$ cat src/rtl/jk_bank_driver.sv
// jk_bank_driver: excitation-side driver for a bank of WIDTH external JK flip-flops.
// Target words arrive on a valid/ready port and are queued in a DEPTH-entry FIFO.
// For each target the block drives the minimal J/K pattern for one clock.
// The J/K pattern moves the bank from its current value to the target.
// Optional feature macro: JK_BANK_VERIFY_EN.
//   When defined, a CHECK state compares q_fb against the applied target.
//   Any mismatch sets the sticky err output.
//   When undefined, targets chain back to back using the shadow register as base.
module jk_bank_driver #(
  parameter int unsigned WIDTH = 4,
  parameter int unsigned DEPTH = 4
) (
  input  logic             clk,
  input  logic             reset,
  input  logic             cmd_valid,
  input  logic [WIDTH-1:0] cmd_data,
  output logic             cmd_ready,
  input  logic [WIDTH-1:0] q_fb,
  output logic [WIDTH-1:0] j,
  output logic [WIDTH-1:0] k,
  output logic             busy,
  output logic             done
`ifdef JK_BANK_VERIFY_EN
  ,
  output logic             err
`endif
);

  localparam int unsigned AW = $clog2(DEPTH);

`ifdef JK_BANK_VERIFY_EN
  typedef enum logic [1:0] {StIdle, StDrive, StCheck} state_e;
`else
  typedef enum logic [0:0] {StIdle, StDrive} state_e;
`endif

  // ---------------------------------------------------------------------------
  // Command FIFO: pointers carry an extra wrap bit so full and empty are distinct.
  // ---------------------------------------------------------------------------
  logic [WIDTH-1:0] mem_q [DEPTH];
  logic [AW:0]      wr_ptr_q, wr_ptr_d;
  logic [AW:0]      rd_ptr_q, rd_ptr_d;
  logic             full, empty;
  logic             push, pop;
  logic [WIDTH-1:0] head;

  assign empty     = (wr_ptr_q == rd_ptr_q);
  assign full      = (wr_ptr_q[AW] != rd_ptr_q[AW]) &&
                     (wr_ptr_q[AW-1:0] == rd_ptr_q[AW-1:0]);
  assign cmd_ready = !full;
  // A pop in the same cycle does not open a slot for a push while full.
  assign push      = cmd_valid && !full;
  assign head      = mem_q[rd_ptr_q[AW-1:0]];

  // Pointer next-state: advance on accepted push / FSM pop.
  always_comb begin
    wr_ptr_d = wr_ptr_q;
    rd_ptr_d = rd_ptr_q;
    if (push) begin
      wr_ptr_d = wr_ptr_q + (AW+1)'(1);
    end
    if (pop) begin
      rd_ptr_d = rd_ptr_q + (AW+1)'(1);
    end
  end

  // Pointer registers; a reset discards every queued target.
  always_ff @(posedge clk) begin
    if (!reset) begin
      wr_ptr_q <= '0;
      rd_ptr_q <= '0;
    end else begin
      wr_ptr_q <= wr_ptr_d;
      rd_ptr_q <= rd_ptr_d;
    end
  end

  // FIFO storage; contents need no reset because the pointers gate visibility.
  always_ff @(posedge clk) begin
    if (push) begin
      mem_q[wr_ptr_q[AW-1:0]] <= cmd_data;
    end
  end

  // ---------------------------------------------------------------------------
  // Sequencer
  // ---------------------------------------------------------------------------
  state_e           state_q;
  logic [WIDTH-1:0] j_q, k_q;
  logic [WIDTH-1:0] shadow_q;
  logic             done_q;
  logic [WIDTH-1:0] base;
  logic [WIDTH-1:0] j_load, k_load;
`ifdef JK_BANK_VERIFY_EN
  logic             err_q;
`endif

  // Decide whether the head target is loaded at this edge.
  always_comb begin
    pop = 1'b0;
    case (state_q)
      StIdle:  pop = !empty;
`ifdef JK_BANK_VERIFY_EN
      StDrive: pop = 1'b0;
      StCheck: pop = !empty;
`else
      StDrive: pop = !empty;
`endif
      default: pop = 1'b0;
    endcase
  end

  // Base value: q_fb is settled except when chaining straight out of DRIVE.
  always_comb begin
    base = q_fb;
`ifndef JK_BANK_VERIFY_EN
    if (state_q == StDrive) begin
      base = shadow_q;
    end
`endif
  end

  // Minimal excitation: set bits that must rise, reset bits that must fall, hold the rest.
  assign j_load = head & ~base;
  assign k_load = ~head & base;

  // FSM with registered J/K, done and err; J/K default to hold (0) every cycle.
  always_ff @(posedge clk) begin
    if (!reset) begin
      state_q  <= StIdle;
      j_q      <= '0;
      k_q      <= '0;
      shadow_q <= '0;
      done_q   <= 1'b0;
`ifdef JK_BANK_VERIFY_EN
      err_q    <= 1'b0;
`endif
    end else begin
      j_q    <= '0;
      k_q    <= '0;
      done_q <= 1'b0;
      case (state_q)
        StIdle: begin
          state_q <= StIdle;
        end
`ifdef JK_BANK_VERIFY_EN
        StDrive: begin
          state_q <= StCheck;
        end
        StCheck: begin
          done_q  <= 1'b1;
          state_q <= StIdle;
          if (q_fb != shadow_q) begin
            err_q <= 1'b1;
          end
        end
`else
        StDrive: begin
          done_q  <= 1'b1;
          state_q <= StIdle;
        end
`endif
        default: begin
          state_q <= StIdle;
        end
      endcase
      // Loading the next target overrides the fall-back to IDLE.
      if (pop) begin
        j_q      <= j_load;
        k_q      <= k_load;
        shadow_q <= head;
        state_q  <= StDrive;
      end
    end
  end

  assign j    = j_q;
  assign k    = k_q;
  assign done = done_q;
  assign busy = !empty || (state_q != StIdle);
`ifdef JK_BANK_VERIFY_EN
  assign err  = err_q;
`endif

endmodule

$ cat config.mk
export PLATFORM = ihp-sg13g2
export DESIGN_NAME = jk_bank_driver
export DESIGN_NICKNAME = d
export VERILOG_FILES = /design/src/rtl/jk_bank_driver.sv
export SDC_FILE = /design/constraint.sdc
export NUM_CORES = 1
export LEC_CHECK = 0
export BUFFER_PORTS_ARGS = -buffer_cell sg13g2_buf_2
export CAP_MARGIN = 20
export CORE_MARGIN = 18
export CORE_UTILIZATION = 35
export DETAILED_ROUTE_END_ITERATION = 8
export PLACE_DENSITY = 0.62
export SLEW_MARGIN = 30
export SYNTH_ARGS = -nofsm -noshare
export SYNTH_HDL_FRONTEND = slang
export SYNTH_SLANG_ARGS = --single-unit
$ cat constraint.sdc
create_clock -name clk -period 1.3 [get_ports clk]
set_clock_uncertainty 0.2 [all_clocks]
set_input_delay 0.195 -clock clk [delete_from_list [all_inputs] [get_ports clk]]
set_output_delay 0.195 -clock clk [all_outputs]
set_load 0.01 [all_outputs]
==> impl_metrics.json, run 1 <==
{
  "cts_root_buf": "buf_4",
  "h-tree-depth": 3,
  "place_inst": 197,
  "violations": "setup timing",
  "layout_commonest_cell": "tiehi",
  "grt_pass1_wl_mm": 7.84,
  "critPathCaptureType": "primary output",
  "synth-main-ff-cell": "dfrbpq_1",
  "nWellTaps": 0,
  "holdPathEnd": "k[1]",
  "rows": 24,
  "vias_per_cell": 5.13,
  "antenna_found_initial": 0,
  "overflow": 0,
  "rr_worst_depth": 7,
  "crit_type": "register to primary output",
  "status": "complete, but fails checks",
  "final_nets": 235,
  "yosysUniqueCellTypes": 25,
  "clkLatencyLatePin_ns": 0.22,
  "cap_violations": 0,
  "drive_above_1_share": 0.223,
  "hold_depth": 4,
  "drt-total-wl_mm": 4.78,
  "placed_cell_area_um2": 3660,
  "power.leakage_nw": 299,
  "port_buffers": 21,
  "syn_area_per_cell_um2": 23.8,
  "synthCells": 131,
  "coreArea_um2": 8490,
  "dp_slack_ns": 0.0388,
  "cts_buffer_depth": 2,
  "drc": 0,
  "insertedDiodeCount": 0,
  "required_ns": 0.90,
  "critPathMaxFanout": 2,
  "yosys_warnings": 1,
  "setup_viol": 4,
  "grt.total_usage": 0.0425,
  "reg2reg_from": "wr_ptr_q[2]",
  "startpoint_type": "register",
  "cpMaxStageDelayCell": "dfrbpq_2",
  "min_period_ns": 1.36,
  "synth_area_um2": 3110,
  "p_per_area_nw_per_um2": 1050,
  "place_congestion": 0.489,
  "hpwl_mm": 3.46,
  "grt_start_max_net_pins": 9,
  "cpPeakStageDelay_ns": 0.19,
  "clk_pin_slew_ns": 0.04,
  "r2r-end": "shadow_q[2]",
  "die-height_um": 130,
  "cts_tree": "done",
  "ioPinCount": 22,
  "die_area_um2": 17000,
  "final.setup.worst_slack_ns": -0.0606,
  "vias": 1148,
  "wire_per_inst_um": 21.4,
  "r2r_slack_ns": -0.01,
  "worst_slew_pin_slew_ns": 0.211,
  "ant_nets": 0,
  "die_x_um": 130,
  "final_cell_mix": "38 x tiehi, 35 x dfrbpq_1, 25 x mux2_1, 22 x buf_2",
  "holdCritStartpoint": "q_fb[1]",
  "clkSinkCount": 38,
  "stdcell_area_um2": 4080,
  "cts_buffers": 9,
  "grt_pass1_vias": 1248,
  "hp-class": "primary input to register",
  "drtIter0Drc": 36,
  "tns_ns": -0.104,
  "initial_core_util": 0.366,
  "fin_crit_sh": 1.05,
  "final_util": 0.480,
  "area_delta_synth_final_pct": 31.0,
  "cp.arrival_ns": 0.97,
  "dr.pass1.iters": 4,
  "ir_drop_mv": 12.6,
  "drv_fanout": 0,
  "fmax_mhz": 735,
  "slew_violations": 0,
  "ys_seq_elements": 38,
  "yosysSeqAreaShare": 0.598,
  "slew_headroom": 0.916,
  "rsz0062_at_grt": "yes",
  "finalNonFillerCells": 224,
  "hold_viol_final": 0,
  "crit_chain": "xor2_1 -> nand3b_1 -> buf_8 -> or2_1 -> buf_2"
}
[how the worst max path moves through the flow]
stage / slack [ns] / end / start / cells past startpoint
CTS: -0.09 / busy / wr_ptr_q[2] / 5
global route: -0.14 / busy / wr_ptr_q[2] / 5
detailed placement: 0.04 / cmd_ready / rd_ptr_q[2] / 5
floorplan: 0.08 / mem_q[0][0] / wr_ptr_q[0] / 5
global placement: 0.06 / cmd_ready / rd_ptr_q[2] / 5
finish: -0.06 / busy / wr_ptr_q[2] / 5
[synth_stat cells, drive strengths merged (3+ instances only)]
| master | n | share of area |
|---|---|---|
| and2 | 7 | 0.020 |
| mux2 | 25 | 0.15 |
| buf | 6 | 0.022 |
| nand2 | 5 | 0.012 |
| dfrbpq | 38 | 0.60 |
| nor3 | 8 | 0.028 |
| mux4 | 4 | 0.049 |
| xnor2 | 3 | 0.014 |
| inv | 8 | 0.014 |
| a21oi | 4 | 0.012 |
| nor2 | 5 | 0.012 |
| and4 | 4 | 0.019 |
[report_power, final]
| group | total [W] | internal (W) | switching [W] |
|---|---|---|---|
| logic | 0.00137 | 0.000847 | 0.000520 |
| registers | 0.00239 | 0.00221 | 0.000180 |
| clock network | 0.000518 | 0.000258 | 0.000260 |
| total | 0.00427 | 0.00331 | 0.000960 |
[sequential cells by signal (all words and copies together), names as in the netlist, named ones only]
| register | cells |
|---|---|
| mem_q | 16 |
| j | 4 |
| k | 4 |
| shadow_q | 4 |
| rd_ptr_q | 3 |
| wr_ptr_q | 3 |
| done | 1 |
| state_q | 1 |
[worst max-delay path: cells and delay by family (launching register included)]
kind | cells | cell delay, ns
DFF | 1 | 0.19
and+or+nand+nor | 2 | 0.25
buffers and inverters | 2 | 0.19
xor gates and xnor gates | 1 | 0.12
[per-stage QoR]
stage	power [W]	hold WS (ns)
global route	0.00451	0.0158
finish	0.00427	0.0342
floorplan	0.00324	0.0985
global placement	0.00357	0.108
CTS	0.00417	0.0233
detailed placement	0.00358	0.112
[what timing repair did]
action / CTS / global route
endpoints found under the setup margin: 2 / 28
endpoints found under the hold margin: 21 / 0
hold buffers: 8 / 0
gates resized for setup: 5 / 11
setup buffers: 4 / 4
pin swaps: 3 / 2
[kinds of logic after synthesis]
family          Yosys count  share of synthesized area
simple gates             39                      0.132
flops                    38                      0.598
mux                      29                      0.195
buf+inv                  14                     0.0362
compound gates            6                     0.0175
xor+xnor                  4                     0.0187
other cells               1                    0.00233
[cell type report]
type                       count  area, um2
inverter                       8       56.2
tie                           38        276
clock buffer                   9        131
clock inverter                 2       10.9
multi-input combinational     78       1130
timing repair buffer          51        602
sequential                    38       1870
fill                         494       4410
[per-layer routing]
metal,GRT usage,vias to the layer above,routed length [um]
Metal1,-,641,-
Metal3,0.0696,0,2110
Metal4,0,0,0
Metal5,0,-,0
Metal2,0.105,507,2680
Note: power is estimated with default switching activity, not from simulation.
==> run 2: changes to the inputs <==
CORE_MARGIN = not set   (was 18)
TNS_END_PERCENT = 50   (was not set)
==> run 2 against run 1 <==
  * Die area is 1.5% lower
  * First-iteration DRC count increased by 11%
  * Largest power group unchanged
  * The run still ends with setup timing unresolved
  * Count of clock-buffer cells in the layout stayed put
  * Critical endpoint unchanged
  * Cell area fell by 0.45%
==> impl_metrics.json, run 2 (synthesis results as in run 1) <==
{
  "fin_crit_sh": 1.06,
  "switching_share": 0.220,
  "power_switching_w": 0.000933,
  "cp-startpoint": "rd_ptr_q[2]",
  "port_buffers": 21,
  "drc": 0,
  "layout_commonest_cell": "tiehi",
  "initial_core_util": 0.366,
  "grt_pass1_vias": 1200,
  "h-tree-depth": 3,
  "path_buf_inv": 2,
  "slew_headroom": 0.910,
  "place_congestion": 0.454,
  "final.setup.worst_slack_ns": -0.0819,
  "grt.total_usage": 0.0424,
  "cts_buffers": 9,
  "stdcell_area_um2": 4060,
  "hold_viol_final": 0,
  "holdCritStartpoint": "q_fb[2]",
  "rr_worst_depth": 6,
  "status": "complete, but fails checks",
  "dr.pass1.iters": 4,
  "slew_violations": 0,
  "ir_drop_mv": 7.31,
  "crit_type": "register to primary output",
  "startpoint_type": "register",
  "p_seq_frac": 0.563,
  "insertedDiodeCount": 0,
  "drt-total-wl_mm": 4.66,
  "reg2reg_from": "wr_ptr_q[2]",
  "ant_nets": 0,
  "multi_input_comb_area_um2": 1130,
  "final_cell_mix": "38 x tiehi, 32 x dfrbpq_1, 25 x mux2_1, 20 x buf_2",
  "vias": 1120,
  "cp.arrival_ns": 0.99,
  "grt_start_max_net_pins": 9,
  "fill_cells": 481,
  "pwr-share-clk": 0.123,
  "overflow": 0,
  "cts_buffer_depth": 2,
  "clk_pin_slew_ns": 0.04,
  "required_ns": 0.90,
  "fmax_mhz": 724,
  "rows": 24,
  "die_x_um": 129,
  "antenna_found_initial": 0,
  "area_delta_synth_final_pct": 30.4,
  "ioPinCount": 22,
  "placed_cell_area_um2": 3640,
  "die_area_um2": 16700,
  "place_inst": 195,
  "finalNonFillerCells": 221,
  "rsz0062_at_grt": "yes",
  "cap_violations": 0,
  "crit_chain": "xor2_1 -> nand3b_1 -> buf_8 -> or2_1 -> buf_2",
  "hp-class": "primary input to register",
  "cpPeakStageDelay_ns": 0.19,
  "min_period_ns": 1.38,
  "die-height_um": 129,
  "drtIter0Drc": 40,
  "violations": "setup timing",
  "final_nets": 232,
  "critPathMaxFanout": 2,
  "cts_tree": "done",
  "setup_viol": 2,
  "grt_pass1_wl_mm": 7.44,
  "power.leakage_nw": 303,
  "coreArea_um2": 8490,
  "drv_fanout": 0,
  "vias_per_cell": 5.07,
  "p_per_area_nw_per_um2": 1040,
  "hold_depth": 4,
  "drive_above_1_share": 0.231,
  "wire_per_inst_um": 21.1,
  "critPathCaptureType": "primary output",
  "intPower_w": 0.00330,
  "clkSinkCount": 38,
  "worst_slew_pin_slew_ns": 0.226,
  "cts_root_buf": "buf_4",
  "hpwl_mm": 3.45,
  "comb_power_share": 0.314,
  "nWellTaps": 0,
  "clkLatencyLatePin_ns": 0.22,
  "regArea_um2": 1870,
  "worst-path-stages": 5,
  "cp_top_family": "simple AND/OR/NAND/NOR gates",
  "largest_register_ffs": 16,
  "cpMaxStageDelayCell": "dfrbpq_2"
}
[run 2: cell types whose count changed in the layout (fill, tap and decap cells not counted)]
cell	before	now
inv_8	1	0
buf_8	6	7
buf_1	12	11
inv_4	0	1
dfrbpq_1	35	32
buf_2	22	20
dfrbpq_2	3	6
buf_4	12	11
[run 2: worst paths after layout]
kind	endpoint	slack (ns)
min	k[2]	0.03
min reg2reg	mem_q[3][1]	0.12
max reg2reg	j[3]	0.01
max	busy	-0.08
[run 2: per-stage QoR]
stage	setup TNS [ns]	utilization	hold slack (ns)	total power, W	setup WS, ns
after floorplan	0	-	0.0985	0.00324	0.0755
after global placement	0	0.429	0.109	0.00354	0.0959
after global routing	-1.10	0.478	0.0172	0.00447	-0.153
after CTS	-0.135	0.467	0.00296	0.00415	-0.0977
after detailed placement	0	0.429	0.111	0.00355	0.0955
final	-0.136	0.478	0.0319	0.00423	-0.0819
[run 2: repair_timing]
item                                    in CTS  in global routing
hold endpoints to repair                    21                  1
setup buffers                                7                  1
pin swaps                                    2                  6
endpoints found under the setup margin       2                 30
cloned                                       0                  0
hold buffers                                 7                  1
resized for setup                            7                 12
[run 2: layer usage]
layer	global-route usage	vias up	wire length (um)
Metal5	0	-	0
Metal4	0	0	10
Metal3	0.0658	6	2040
Metal2	0.109	474	2620
Metal1	-	640	-
[run 2: cell type report]
class	instances	share of cell area
inverters	8	0.0121
flip-flops and latches	38	0.461
multi-input cells	78	0.279
tie cells	38	0.0679
repair buffers	48	0.144
clock buffers	9	0.0322
clock inverters	2	0.00268
[run 2: worst register-to-register path, stage by stage, from the launching register on]
cell and delay, ns:
dfrbpq_2 0.19, xor2_1 0.12, nand3b_1 0.12, buf_8 0.09, buf_1 0.16, nand2_2 0.13
nor3_1 0.15
[run 2: power by group through the flow]
stage / Combinational, W / Sequential (W) / Clock, W
floorplan: 0.000894 / 0.00235 / 0
global placement: 0.00113 / 0.00240 / 0
detailed placement: 0.00114 / 0.00240 / 0
CTS: 0.00123 / 0.00239 / 0.000537
global route: 0.00147 / 0.00242 / 0.000580
finish: 0.00133 / 0.00238 / 0.000519
==> run 3: changes to the inputs <==
BUFFER_PORTS_ARGS = -buffer_cell sg13g2_buf_1   (was -buffer_cell sg13g2_buf_2)
==> run 3 against run 2 <==
  * The flow now finishes without violations
  * Count of clock-buffer cells in the layout stayed put
  * Via count down 2.5%
  * Combinational power shrank 3%
  * Register-to-register slack better by 0.06 ns
  * Fmax increased by 6.7%
  * Largest cell class unchanged
  * Final cell count shrank 1.8%
  * Critical path depth is the same
==> impl_metrics.json, run 3 (synthesis results as in run 1) <==
{
  "wire_per_inst_um": 21.3,
  "place_congestion": 0.453,
  "hold_depth": 2,
  "required_ns": 0.90,
  "largest_register_ffs": 16,
  "power.leakage_nw": 302,
  "ant_nets": 0,
  "worst_slew_pin_slew_ns": 0.212,
  "holdCritStartpoint": "cmd_data[2]",
  "status": "complete, no violations",
  "cts_buffer_depth": 2,
  "drive_above_1_share": 0.157,
  "clkSinkCount": 38,
  "critPathCaptureType": "primary output",
  "drt-total-wl_mm": 4.61,
  "hold_viol_final": 0,
  "vias": 1092,
  "cp_top_family": "flip-flops",
  "rows": 24,
  "place_inst": 198,
  "rr_worst_depth": 6,
  "grt_start_max_net_pins": 9,
  "antenna_found_initial": 0,
  "slew_headroom": 0.915,
  "coreArea_um2": 8490,
  "fmax_mhz": 772,
  "r2r-end": "mem_q[2][0]",
  "switching_share": 0.221,
  "cts_root_buf": "buf_4",
  "drv_fanout": 0,
  "final_cell_mix": "38 x tiehi, 33 x dfrbpq_1, 32 x buf_1, 25 x mux2_1, 12 x buf_4",
  "p_seq_frac": 0.569,
  "cp.arrival_ns": 0.90,
  "drc": 0,
  "finalNonFillerCells": 217,
  "min_period_ns": 1.29,
  "drtIter0Drc": 57,
  "dp_slack_ns": 0.0861,
  "power_switching_w": 0.000924,
  "comb_power_share": 0.309,
  "cpPeakStageDelay_ns": 0.19,
  "multi_input_comb_area_um2": 1130,
  "nWellTaps": 0,
  "path_common_cell": "buf_8",
  "fill_cells": 517,
  "slew_violations": 0,
  "regArea_um2": 1870,
  "cpMaxStageDelayCell": "dfrbpq_2",
  "holdPathEnd": "mem_q[1][2]",
  "reg2reg_from": "wr_ptr_q[2]",
  "cts_buffers": 9,
  "dr.pass1.iters": 4,
  "die-height_um": 129,
  "die_x_um": 129,
  "ioPinCount": 22,
  "pwr-share-clk": 0.122,
  "area_delta_synth_final_pct": 25.9,
  "path_buf_inv": 3,
  "initial_core_util": 0.366,
  "intPower_w": 0.00326,
  "h-tree-depth": 3,
  "cap_violations": 0,
  "worst-path-stages": 5,
  "fin_crit_sh": 0.996,
  "grt.total_usage": 0.0422,
  "setup_viol": 0,
  "startpoint_type": "register",
  "clk_pin_slew_ns": 0.04,
  "grt_pass1_wl_mm": 7.57,
  "insertedDiodeCount": 0,
  "cts_tree": "done",
  "layout_commonest_cell": "tiehi",
  "port_buffers": 21,
  "final.setup.worst_slack_ns": 0.00513,
  "overflow": 0,
  "rsz0062_at_grt": "yes",
  "final_nets": 228,
  "vias_per_cell": 5.03,
  "clkLatencyLatePin_ns": 0.22,
  "crit_chain": "xor2_1 -> and3_2 -> buf_8 -> inv_8 -> buf_8",
  "crit_type": "register to primary output",
  "die_area_um2": 16700,
  "hp-class": "primary input to register",
  "grt_pass1_vias": 1215,
  "p_per_area_nw_per_um2": 1070,
  "final_util": 0.462,
  "critPathMaxFanout": 3,
  "ir_drop_mv": 5.90,
  "hpwl_mm": 3.44,
  "r2r_slack_ns": 0.07
}
run 3: cell types whose count changed in the layout (fill, tap and decap cells not counted), sizes merged:
cell | before | now
dlygate4sd3 | 8 | 1
buf | 49 | 52
run 3: worst register-to-register path: stages, from the launching register on:
cell and delay [ns]:
dfrbpq_2 0.19, xor2_1 0.11, and3_2 0.13, buf_8 0.09
nor4_2 0.10, buf_4 0.14, mux2_1 0.16
run 3: cell type report:
class	count	area share
sequential	38	0.477
timing repair buffer	44	0.112
multi-input combinational	78	0.289
clock inverter	2	0.00278
tie	38	0.0704
clock buffer	9	0.0333
inverter	8	0.0153
run 3: layer usage:
layer,track usage,vias up,wire length (um)
Metal1,-,625,-
Metal2,0.106,467,2560
Metal3,0.0677,0,2060
Metal4,0,0,0
Metal5,0,-,0
run 3: worst max path at each step:
stage	from	end
after global placement	wr_ptr_q[2]	cmd_ready
after detailed placement	wr_ptr_q[2]	cmd_ready
after floorplan	wr_ptr_q[0]	mem_q[0][0]
after CTS	rd_ptr_q[2]	busy
final	wr_ptr_q[2]	cmd_ready
after global routing	wr_ptr_q[0]	busy
run 3: what timing repair did:
action,4_1_cts,5_1_grt
setup buffers,4,5
gates resized for setup,8,15
pin swaps,1,5
hold buffers,1,0
endpoints found under the hold margin,2,0
endpoints found under the setup margin,2,31
run 3: stage by stage:
stage          hold slack (ns)  setup TNS [ns]  cell area [um2]  power, W
2_1_floorplan           0.0985               0             3380   0.00324
3_3_place_gp             0.109               0             3630   0.00352
3_5_place_dp             0.112               0             3630   0.00355
4_1_cts               0.000788          -0.100             3830   0.00412
5_1_grt                0.00687          -0.215             3920   0.00444
6_report               0.00983               0             3920   0.00418
run 3: power by group through the flow:
stage | Combinational [W] | Sequential (W) | Clock, W
2_1_floorplan | 0.000894 | 0.00235 | 0
3_3_place_gp | 0.00112 | 0.00240 | 0
3_5_place_dp | 0.00114 | 0.00241 | 0
4_1_cts | 0.00120 | 0.00239 | 0.000533
5_1_grt | 0.00143 | 0.00243 | 0.000582
6_report | 0.00129 | 0.00238 | 0.000510
